$ cat src/rtl/sequence_player.sv
// sequence_player: replays steps 0..round_i of the colour sequence on four one-hot LEDs,
// each step lit for ON_CYCLES clocks and then blanked for OFF_CYCLES clocks.
module sequence_player #(
    parameter int N          = 4,
    parameter int ON_CYCLES  = 3,
    parameter int OFF_CYCLES = 2,
    parameter int TW         = 16
) (
    input  logic         clk_i,
    input  logic         r_i,
    input  logic         start_i,
    input  logic         abort_i,
    input  logic [N-1:0] round_i,
    output logic [N-1:0] seq_addr_o,
    input  logic [1:0]   seq_data_i,
    output logic [3:0]   led_o,
    output logic         busy_o,
    output logic         done_o
);
    typedef enum logic [2:0] {IDLE, FETCH, ON, OFF, DONE} state_t;
    state_t        state;
    logic [TW-1:0] timer;
    logic [N-1:0]  last;
    assign busy_o = state inside {FETCH, ON, OFF};
    assign done_o = state == DONE;
    always_ff @(posedge clk_i or negedge r_i) begin
        if (!r_i) begin
            state      <= IDLE;
            seq_addr_o <= '0;
            led_o      <= '0;
            timer      <= '0;
            last       <= '0;
        end else if (abort_i) begin
            state      <= IDLE;
            seq_addr_o <= '0;
            led_o      <= '0;
            timer      <= '0;
        end else begin
            case (state)
                IDLE: begin
                    led_o <= '0;
                    if (start_i) begin
                        last       <= round_i;
                        seq_addr_o <= '0;
                        state      <= FETCH;
                    end
                end
                FETCH: begin
                    led_o <= 4'b0001 << seq_data_i;
                    timer <= TW'(ON_CYCLES - 1);
                    state <= ON;
                end
                ON: begin
                    if (timer == '0) begin
                        led_o <= '0;
                        timer <= TW'(OFF_CYCLES - 1);
                        state <= OFF;
                    end else begin
                        timer <= timer - 1'b1;
                    end
                end
                OFF: begin
                    if (timer != '0) begin
                        timer <= timer - 1'b1;
                    end else if (seq_addr_o == last) begin
                        state <= DONE;
                    end else begin
                        seq_addr_o <= seq_addr_o + 1'b1;
                        state      <= FETCH;
                    end
                end
                DONE: begin
                    led_o <= '0;
                    state <= IDLE;
                end
                default: begin
                    led_o <= '0;
                    state <= IDLE;
                end
            endcase
        end
    end
endmodule

$ cat config.mk
export PLATFORM = ihp-sg13g2
export DESIGN_NAME = sequence_player
export DESIGN_NICKNAME = d
export VERILOG_FILES = /design/src/rtl/sequence_player.sv
export SDC_FILE = /design/constraint.sdc
export NUM_CORES = 1
export LEC_CHECK = 0
export BUFFER_PORTS_ARGS = -buffer_cell sg13g2_buf_2
export CAP_MARGIN = 25
export CORE_MARGIN = 30
export CORE_UTILIZATION = 29
export CTS_BUF_LIST = sg13g2_buf_16
export DETAILED_ROUTE_END_ITERATION = 16
export PLACE_DENSITY = 0.47
export SLEW_MARGIN = 25
export SYNTH_ARGS = -nofsm -noshare
export SYNTH_HDL_FRONTEND = slang
export SYNTH_SLANG_ARGS = --single-unit
export TNS_END_PERCENT = 100
$ cat constraint.sdc
create_clock -name clk_i -period 1.49 [get_ports clk_i]
set_clock_uncertainty 0.15 [all_clocks]
set_input_delay 0.149 -clock clk_i [delete_from_list [all_inputs] [get_ports clk_i]]
set_output_delay 0.149 -clock clk_i [all_outputs]
set_load 0.02 [all_outputs]
After elaboration in Yosys (flattened, before gate mapping)
Index checks and enable logic that the tools add are counted.

storage, ports and cells
  output and inout port bits = 10
  bits in registers = 31
  word-level logic and storage cells = 49
  input port bits = 10

operators by class
  reduce and logical (&&, ||, !) cells = 11
  equal/unequal tests = 11
  bitwise operators = 1
  shift-type cells = 1
  add/sub/neg operators = 2
  multiplexer cells = 18

operators by type and width
  cell                                                                    count
  16-bit two-way mux                                                      3
  16-bit case mux with 3 select lines                                     1
  4-bit two-way mux                                                       6
  16-bit zero test                                                        1
  16-bit nonzero test                                                     1
  16-bit by 1-bit subtractor with 16-bit output (second input constant)   1
  3-bit two-way mux                                                       5
  3-bit case mux with 4 select lines                                      1
  4-bit case mux with 3 select lines                                      1
  3-bit != test (second input constant)                                   3
  4-bit case mux with 2 select lines                                      1
  3-bit by 2-bit equality test with 1-bit output (second input constant)  2
  3-bit by 2-bit != test with 1-bit output (second input constant)        2
  3-bit AND reduction                                                     2
  3-bit nonzero test                                                      2
  4-bit by 1-bit adder with 4-bit output (second input constant)          1
  4-bit equality test                                                     1
  2-bit AND reduction                                                     2
  4-bit AND reduction                                                     1
  4-bit nonzero test                                                      1
  1-bit by 2-bit << shifter with 4-bit output (first input constant)      1
  3-bit by 1-bit equality test with 1-bit output (second input constant)  1
  3-bit equality test (second input constant)                             1
  3-bit zero test                                                         1
  other kinds (2)                                                         2

Longest topological paths before layout
Gate-level depths: netlist of the first run.

  depth in word-level cells = 5
  mapped depth = 7

Least setup slack after synthesis of the first run
Ideal clock, no wire load.

  path kind = register to register
  start = register timer[10]
  end = register timer[13]
  stages on the path, launching flop included = 7
  required time = 1,223 ps
  data arrival time = 1,089 ps
  buffers on the path = 1
  path slack = 135 ps
  path through = dfrbpq_1 -> or4_1 -> nor4_2 -> a22oi_1 -> buf_4 -> o21ai_1 -> a21o_1

between the ends
  longest elaborated chain between the ends = 4
  elaborated cells between the ends (all ways) = 9
  classes of those cells = add/sub (1); eq/ne (1); mux (4); reduce/logical (3)

RTL lines
  item                                                                               line        RTL
  from (decl)                                                                        22          logic [TW-1:0] timer;
  from (signal assigned)                                                             50          timer <= TW'(ON_CYCLES - 1);
  from (signal assigned)                                                             56          timer <= TW'(OFF_CYCLES - 1);
  from (signal assigned)                                                             59          timer <= timer - 1'b1;
  16-bit by 1-bit subtractor with 16-bit output or 16-bit zero test (tied branches)  59, 64, 54
  16-bit two-way mux (on tied branches)                                              63, 54
  16-bit case mux with 3 select lines                                                39          case (state)
  16-bit two-way mux                                                                 33          end else if (abort_i) begin

Parallel ways exist; a longest one is shown, timed or not. The select of a mux whose other input is x is not followed.
A chain may end at the register's enable or synchronous reset.

Worst setup path in the final report of the first run
  start = register timer[6]
  end = register seq_addr_o[1]

between the ends
  longest elaborated chain between the ends = 3

RTL lines
  item                           line  RTL
  16-bit nonzero test            63    if (timer != '0) begin
  3-bit != test (no line)        -
  4-bit AND reduction (no line)  -
  to (signal assigned)           68    seq_addr_o <= seq_addr_o + 1'b1;
  to (decl)                      14    output logic [N-1:0] seq_addr_o,

No other way between the ends.

==> impl_metrics.py, run 1 <==
metrics = {
    "worst_setup_path": {
        "start_kind": "register",
        "worst_r2r_startpoint": "timer[6]$_DFFE_PN0P_",
        "critPathSlowestCell": "or4_2",
        "crit_start": "timer[6]$_DFFE_PN0P_",
        "crit_type": "register to register",
        "cpPeakStageDelay_ps": 280,
        "cp_max_fo": 4,
        "crit_required_ps": 1370,
        "cp_data_arrival_time_ps": 1290,
        "cp_top_family": "simple AND/OR/NAND/NOR gates",
        "cp-end-kind": "register",
        "crit_buf_inv": 1,
        "cp_cell_sequence": "or4_2 > nor4_2 > and2_1 > buf_1 > nand4_1 > o21ai_1",
    },
    "global_routing": {
        "grt_pass1_vias": 1586,
        "grt_usage": 0.0327,
        "grt_pass1_wl_um": 9530,
        "grt_max_degree": 9,
        "grt-ovfl-total": 0,
        "grt_antenna_before_repair": 0,
    },
    "cells_and_area": {
        "nNetsFinal": 253,
        "drive_gt1_frac": 0.161,
        "areaGrowthSynthToFinish_pct": 23.4,
        "diodes": 0,
        "final_util": 0.368,
    },
    "sta": {
        "hold_violations": 0,
        "drv_slew": 0,
        "max-slew-margin-rel": 0.890,
        "worstMarginPinSlew_ps": 275,
        "fmax_mhz": 712,
        "period_needed_ps": 1400,
        "setup_violations": 0,
        "post-route-period-util": 0.943,
        "drv_fanout": 0,
    },
    "run_status": {
        "status": "complete, no violations",
    },
    "clock_network": {
        "numCtsBuffers": 9,
        "cts.hold.buffers_added": 0,
        "cts_root_buf": "buf_16",
        "cts_tree": "built",
        "clkSlewWorstSetupHoldPaths_ps": 20,
        "clock-sinks": 31,
        "clock_path_buffers": 2,
        "htreeDepth": 3,
        "clk_latency_ps": 160,
    },
    "power_and_ir_drop": {
        "total_power_uw": 3510,
        "ir_worst_vdd_mv": 7.85,
        "p_per_area_nw_per_um2": 902,
        "power_leakage_uw": 0.441,
    },
    "yosys": {
        "avgSynthCellArea_um2": 16.5,
        "yosys.area.top_type": "dfrbpq_1",
        "ys_ff_latch": 31,
        "ys_seq_area_frac": 0.481,
        "yosysUniqueCellTypes": 33,
        "syn_nets": 201,
        "synthCells": 191,
        "synth_area_um2": 3160,
        "synth_area_leaders": "dfrbpq_1, o21ai_1, a21o_1, mux2_1, nor2_1",
        "synth_top_area_share": 0.481,
        "yosysWarnings": 1,
    },
    "die": {
        "die_h_um": 164,
        "num_rows": 27,
        "die_area_um2": 27000,
        "die_width_um": 164,
        "io_pins": 20,
        "initial_core_util": 0.298,
        "core_um2": 10600,
        "num_tap_cells": 0,
    },
    "detailed_routing": {
        "wl_um": 6030,
        "first_pass_iters": 4,
        "ant_nets": 0,
        "wl_per_cell_um": 24.9,
        "drc_errors": 0,
        "drt_iter0_drc": 110,
        "route.vias.total": 1524,
        "vias_per_cell": 6.30,
    },
    "placed_design": {
        "gp_congestion": 0.487,
        "dp_hpwl_um": 4690,
        "portBuffers": 19,
    },
    "worst_hold_path": {
        "hold_start": "abort_i",
        "hold_class": "input port to register",
    },
    "run": {
        "cap_violations": 0,
    },
}
==> final cells by class <==
cell class | count | area, µm²
fill | 684 | 6690
sequential | 31 | 1520
multi-input combinational | 137 | 1470
clock buffer | 9 | 408
timing repair buffer | 48 | 403
inverter | 16 | 87.1
clock inverter | 1 | 5.44
==> sequential cells by signal (all words and copies together), names as in the netlist <==
signal,flops
last,4
led_o,4
seq_addr_o,4
state,3
timer,16
==> report_power, final <==
group | total, µW | switching, µW | internal, µW
clock network | 1180 | 305 | 876
logic | 965 | 530 | 435
registers | 1360 | 64.6 | 1300
==> path summary, 6_finish.rpt <==
kind,endpoint,slack (ps),cells after the start
min reg2reg,timer[15]$_DFFE_PN0P_,110,2
min in group asynchronous,led_o[1]$_DFFE_PN0P_,80,1
max in group asynchronous,timer[4]$_DFFE_PN0P_,770,3
min,timer[0]$_DFFE_PN0P_,20,2
max,seq_addr_o[1]$_DFFE_PN0P_,90,6
max reg2reg,seq_addr_o[1]$_DFFE_PN0P_,90,6
==> worst reg2reg max path, delay by kind of cell, from the launching register on <==
family                 cells  stage delay, ps
AND/OR/NAND/NOR            4             770
flip-flops                 1             180
buffers and inverters      1             120
AO/OA/AOI/OAI              1              50
==> metrics by stage <==
step	std cells	setup WS [ps]	hold slack (ps)	cell area, µm²	setup TNS [ps]
6_report	242	85.7	19.4	3890	0
5_1_grt	242	-0.143	19.6	3890	-0.143
4_1_cts	241	59.5	13.9	3870	0
3_5_place_dp	231	74.3	111	3460	0
3_3_place_gp	231	102	106	3460	0
2_1_floorplan	191	135	51.7	3160	0
==> synthesized netlist by cell type <==
master	n
dfrbpq_1	31
o21ai_1	17
inv_1	16
nor2_1	13
a21o_1	12
nand3_1	9
nand2_1	8
nor3_1	8
a21oi_1	7
and2_1	7
mux2_1	7
nand4_1	6
nor2b_1	6
nor4_1	5
xnor2_1	4
a221oi_1	3
a22oi_1	3
buf_1	3
or3_1	3
or4_1	3
and3_1	2
buf_2	2
nand2b_1	2
nand3b_1	2
nor4_2	2
or2_1	2
or2_2	2
a21oi_2	1
buf_4	1
buf_8	1
nor3_2	1
or3_2	1
or4_2	1
==> routing by layer <==
layer	wire length (µm)	track usage	share of wire	vias up
Metal3	2750	0.0548	0.46	22
Metal5	0	0	0	-
Metal4	89	0	0.015	0
Metal2	3190	0.0783	0.53	687
Metal1	-	-	-	815
==> cells by family (layout without fill, tap and decap cells) <==
logic type             Yosys count  after routing  share of synthesized area
buffers and inverters           23             74                     0.0523
XOR/XNOR                         4              4                     0.0184
flip-flops                      31             31                      0.481
multiplexers                     7              7                     0.0403
AO/OA/AOI/OAI                   43             43                      0.146
AND/OR/NAND/NOR                 83             83                      0.262
==> placed cells by master, fill, tap and decap left out, drive strengths merged <==
master	count
buf	57
dfrbpq	31
inv	17
o21ai	17
nor2	13
a21o	12
nand3	9
nor3	9
nand2	8
a21oi	8
and2	7
mux2	7
nor4	7
nand4	6
nor2b	6
xnor2	4
or3	4
or4	4
or2	4
a221oi	3
a22oi	3
and3	2
nand3b	2
nand2b	2
==> repair_timing <==
item                                    4_1_cts  5_1_grt
setup buffers                                 0        1
endpoints found under the hold margin         0        0
endpoints found under the setup margin        0       12
gates resized for setup                       0        3
Power figures use the tool's default switching activity.
==> inputs of run 2 (changes only) <==
CORE_ASPECT_RATIO = 1.75   (was unset)
CTS_CLUSTER_SIZE = 7   (was unset)
==> run 2 against run 1 <==
Net effect:
- flip-flop and latch count unchanged
- critical path depth unchanged
- non-clock buffer count decreased by 1
- global-route usage increased by 0.14 points
- cell area decreased by 0.33%
- via count increased by 0.85%
- die area increased by 1.8%
- critical endpoint is now led_o[3]$_DFFE_PN0P_
- clock-buffer cell count unchanged
- first-iteration DRC count decreased by 11%
- routed wire length increased by 7.8%
==> impl_metrics.py, run 2 (same netlist as run 1, synthesis figures left out) <==
metrics = {
    "clock_network": {
        "clock-sinks": 31,
        "cts_root_buf": "buf_16",
        "clkSlewWorstSetupHoldPaths_ps": 20,
        "cts_tree": "built",
        "cts.hold.buffers_added": 0,
        "clk_latency_ps": 160,
        "cts_repair_resize_count": 0,
        "numCtsBuffers": 9,
        "cts_setup_buffers": 0,
        "clock_path_buffers": 2,
        "htreeDepth": 3,
    },
    "detailed_routing": {
        "drc_errors": 0,
        "first_pass_iters": 4,
        "drt_iter0_drc": 98,
        "vias_per_cell": 6.38,
        "route.vias.total": 1537,
        "ant_nets": 0,
        "wl_um": 6500,
        "wl_per_cell_um": 27.0,
    },
    "placed_design": {
        "portBuffers": 19,
        "gp_congestion": 0.484,
        "dp_hpwl_um": 5140,
        "placed_cell_area_um2": 3460,
    },
    "die": {
        "num_tap_cells": 0,
        "num_rows": 36,
        "io_pins": 20,
        "die_area_um2": 27500,
        "die_width_um": 139,
        "die_h_um": 198,
        "initial_core_util": 0.296,
        "core_um2": 10600,
    },
    "global_routing": {
        "grt_antenna_before_repair": 0,
        "grt_max_degree": 9,
        "grt_usage": 0.0340,
        "grt_pass1_vias": 1568,
        "grt_pass1_wl_um": 10200,
        "grt-ovfl-total": 0,
    },
    "sta": {
        "drv_fanout": 0,
        "hold_violations": 0,
        "period_needed_ps": 1440,
        "rsz0062_at_grt": "true",
        "max-slew-margin-rel": 0.887,
        "setup_violations": 0,
        "worstMarginPinSlew_ps": 285,
        "drv_slew": 0,
        "post-route-period-util": 0.964,
        "fmax_mhz": 697,
        "tns_ps": 0,
    },
    "cells_and_area": {
        "final_common_cell": "dfrbpq_1",
        "areaGrowthSynthToFinish_pct": 23.0,
        "fill_cells": 704,
        "layout_common_cells": "dfrbpq_1, buf_1, buf_2, inv_1, o21ai_1",
        "diodes": 0,
        "nNetsFinal": 252,
        "stdcell_area_um2": 3880,
        "regMostFlops": "timer",
        "register_area_um2": 1520,
        "largest_register_ffs": 16,
        "drive_gt1_frac": 0.170,
        "multi_input_area_um2": 1470,
    },
    "power_and_ir_drop": {
        "switchingPower_uw": 920,
        "power_leakage_uw": 0.444,
        "p_seq_frac": 0.389,
        "combPwrFrac": 0.275,
        "power.internal_uw": 2590,
        "clkPwrFrac": 0.336,
        "p_per_area_nw_per_um2": 904,
        "ir_worst_vdd_mv": 6.12,
        "power.share.switching": 0.262,
    },
    "worst_setup_path": {
        "cp_data_arrival_time_ps": 1330,
        "cp-end-kind": "register",
        "crit_required_ps": 1380,
        "start_kind": "register",
        "crit_type": "register to register",
        "cp_max_fo": 6,
    },
    "run": {
        "cap_violations": 0,
    },
    "worst_hold_path": {
        "hold_class": "input port to register",
    },
    "run_status": {
        "status": "complete, no violations",
    },
}
run 2: through the flow:
stage / power [µW] / hold slack [ps] / setup slack (ps) / instances / utilization
after CTS: 3500 / 18.3 / 46.0 / 241 / 0.364
after global placement: 2310 / 105 / 88.7 / 231 / 0.325
after detailed placement: 2300 / 108 / 56.3 / 231 / 0.325
after global routing: 3660 / 24.2 / -15.7 / 241 / 0.365
final: 3510 / 32.7 / 54.3 / 241 / 0.365
after floorplan: 2000 / 51.7 / 135 / 191 / -
run 2: cell type report:
type / count / share of cell area
repair buffers: 47 / 0.100
inverters: 16 / 0.0224
flip-flops and latches: 31 / 0.392
multi-input cells: 137 / 0.379
clock inverters: 1 / 0.00140
clock buffers: 9 / 0.105
run 2: final timing paths:
path	slack, ps	startpoint	endpoint	cells past startpoint
setup reg to reg	50	timer[6]$_DFFE_PN0P_	led_o[3]$_DFFE_PN0P_	6
hold reg to reg	110	timer[15]$_DFFE_PN0P_	timer[15]$_DFFE_PN0P_	2
hold / removal	30	round_i[3]	last[3]$_DFFE_PN0P_	2
min in group asynchronous	90	r_i	last[0]$_DFFE_PN0P_	1
max in group asynchronous	770	r_i	timer[5]$_DFFE_PN0P_	2
setup / recovery	50	timer[6]$_DFFE_PN0P_	led_o[3]$_DFFE_PN0P_	6
run 2: power groups by stage:
stage	Sequential, µW	Clock, µW	Combinational, µW
2_1_floorplan	1370	0	635
3_3_place_gp	1370	0	933
3_5_place_dp	1370	0	930
4_1_cts	1360	1200	936
5_1_grt	1370	1240	1050
6_report	1360	1180	965
run 2: layer usage:
layer	track usage	vias to the layer above	routed length, µm
Metal1	-	811	-
Metal2	0.0950	703	4000
Metal3	0.0468	23	2410
Metal4	0	0	84
Metal5	0	-	0
run 2: critical path: stages (launching register included):
cell	delay [ps]
dfrbpq_2	190
or4_2	260
nor4_2	220
and2_1	150
buf_4	120
a21oi_2	90
a21o_1	130
==> inputs of run 3 (changes only) <==
CORE_MARGIN = 24   (was 30)
PLACE_DENSITY = unset   (was 0.47)
==> run 3 against run 2 <==
Net effect:
- non-clock buffer count down 4
- hold slack got worse by 4.1 ps
- maximum frequency rose by 1.8%
- cell area shrank 0.79%
- clock power hardly changed
- flip-flop and latch count did not move
- via count rose by 2.3%
- global-route usage up 0.36 points
- sequential share of layout area rose by 0.31 points
- first-iteration DRC count down 8.2%
==> impl_metrics.py, run 3 (same netlist as run 1, synthesis figures left out) <==
metrics = {
    "run_status": {
        "status": "complete, no violations",
    },
    "die": {
        "die_area_um2": 23600,
        "core_um2": 10400,
        "initial_core_util": 0.303,
        "io_pins": 20,
        "num_rows": 35,
        "num_tap_cells": 0,
        "die_width_um": 127,
        "die_h_um": 186,
    },
    "detailed_routing": {
        "ant_nets": 0,
        "route.vias.total": 1573,
        "wl_metal3_um": 2210,
        "drt_iter0_drc": 90,
        "wl_per_cell_um": 24.7,
        "drc_errors": 0,
        "wl_metal4_um": 299,
        "wl_um": 5860,
        "vias_per_cell": 6.64,
        "first_pass_iters": 4,
        "metal2_length_um": 3350,
    },
    "worst_setup_path": {
        "cp_max_fo": 6,
        "crit_start": "timer[6]$_DFFE_PN0P_",
        "critPathSlowestCell": "or4_2",
        "crit_required_ps": 1360,
        "crit_type": "register to register",
        "cp-end-kind": "register",
        "r2r_slack_ps": 80,
        "r2r_cells": 6,
        "crit_buf_inv": 1,
        "cp_top_family": "simple AND/OR/NAND/NOR gates",
        "cp_data_arrival_time_ps": 1280,
        "worst_r2r_startpoint": "timer[6]$_DFFE_PN0P_",
        "start_kind": "register",
        "cp_cell_sequence": "or4_2 > nor4_2 > and2_1 > buf_4 > or4_1 > nand3_1",
        "r2r_end": "timer[12]$_DFFE_PN0P_",
        "cpPeakStageDelay_ps": 260,
    },
    "placed_design": {
        "portBuffers": 19,
        "dp_hpwl_um": 4690,
        "pre_cts_ws_ps": 73.8,
        "gp_congestion": 0.473,
    },
    "cells_and_area": {
        "layout_common_cells": "dfrbpq_1, buf_2, buf_1, inv_1, o21ai_1",
        "final_util": 0.370,
        "drive_gt1_frac": 0.169,
        "regMostFlops": "timer",
        "largest_register_ffs": 16,
        "areaGrowthSynthToFinish_pct": 22.0,
        "diodes": 0,
        "nNetsFinal": 248,
        "final_common_cell": "dfrbpq_1",
    },
    "worst_hold_path": {
        "hold_class": "input port to register",
        "whs_path_depth": 2,
        "hold_start": "abort_i",
        "min_to": "timer[0]$_DFFE_PN0P_",
    },
    "power_and_ir_drop": {
        "ir_worst_vdd_mv": 6.20,
        "power.share.switching": 0.258,
        "power.internal_uw": 2580,
        "p_seq_frac": 0.393,
        "power_leakage_uw": 0.439,
        "p_per_area_nw_per_um2": 905,
        "clkPwrFrac": 0.337,
        "switchingPower_uw": 900,
        "combPwrFrac": 0.270,
    },
    "sta": {
        "drv_fanout": 0,
        "drv_slew": 0,
        "fin_ws_ps": 79.4,
        "period_needed_ps": 1410,
        "setup_violations": 0,
        "worstMarginPinSlew_ps": 266,
        "fmax_mhz": 709,
        "post-route-period-util": 0.947,
        "rsz0062_at_grt": "false",
        "max-slew-margin-rel": 0.894,
        "hold_violations": 0,
        "tns_ps": 0,
    },
    "global_routing": {
        "grt_util_metal3": 0.0494,
        "use_metal2": 0.108,
        "grt_antenna_before_repair": 0,
        "grt.busiest_layer": "Metal2",
        "use_metal4": 0.000398,
        "grt_max_degree": 9,
        "grt_pass1_wl_um": 9580,
        "grt-ovfl-total": 0,
        "grt_pass1_vias": 1505,
        "grt_usage": 0.0376,
    },
    "clock_network": {
        "clkSlewWorstSetupHoldPaths_ps": 20,
        "clock_path_buffers": 2,
        "cts_root_buf": "buf_16",
        "htreeDepth": 3,
        "cts_tree": "built",
        "numCtsBuffers": 9,
        "clock-sinks": 31,
        "clk_latency_ps": 160,
    },
    "run": {
        "cap_violations": 0,
    },
}
## run 3: cell types whose count changed in the layout (fill, tap and decap cells not counted), sizes merged
cell	previous run	this run
buf	56	52
## run 3: repair_timing
item,in CTS,in global routing
resized for setup,0,3
setup buffers,0,0
endpoints found under the setup margin,0,12
hold buffers,0,0
## run 3: area by class of cell
type / count / area [µm²]
fill: 639 / 6560
sequential: 31 / 1520
multi-input combinational: 137 / 1470
clock buffer: 9 / 408
timing repair buffer: 43 / 357
inverter: 16 / 87.1
clock inverter: 1 / 5.44
## run 3: worst register-to-register path: stages, from the launching register on
cell      delay (ps)
dfrbpq_2         200
or4_2            260
nor4_2           210
and2_1           150
buf_4            110
or4_1             90
nand3_1           90
## run 3: per-stage QoR
stage | total power, µW | cells | area (µm²) | hold slack [ps]
6_report | 3480 | 237 | 3850 | 28.5
5_1_grt | 3650 | 237 | 3850 | 28.6
4_1_cts | 3480 | 237 | 3840 | 14.6
3_5_place_dp | 2300 | 227 | 3430 | 107
3_3_place_gp | 2290 | 227 | 3430 | 104
2_1_floorplan | 2000 | 191 | 3160 | 51.7
## run 3: power groups by stage
stage,sequential [µW],combinational (µW),clock [µW]
6_report,1370,941,1170
5_1_grt,1380,1050,1230
4_1_cts,1370,926,1190
3_5_place_dp,1380,918,0
3_3_place_gp,1380,915,0
2_1_floorplan,1370,635,0
## run 3: how the worst max path moves through the flow
stage | endpoint | slack (ps) | cells after the start
global placement | timer[12]$_DFFE_PN0P_ | 110 | 6
global route | timer[11]$_DFFE_PN0P_ | 0.9 | 6
finish | timer[12]$_DFFE_PN0P_ | 80 | 6
detailed placement | timer[12]$_DFFE_PN0P_ | 70 | 6
CTS | timer[12]$_DFFE_PN0P_ | 70 | 6
floorplan | timer[13]$_DFFE_PN0P_ | 130 | 6
## run 3: layer usage
layer	vias to the layer above	share of wire
Metal1	806	-
Metal3	65	0.38
Metal5	-	0
Metal2	702	0.57
Metal4	0	0.051
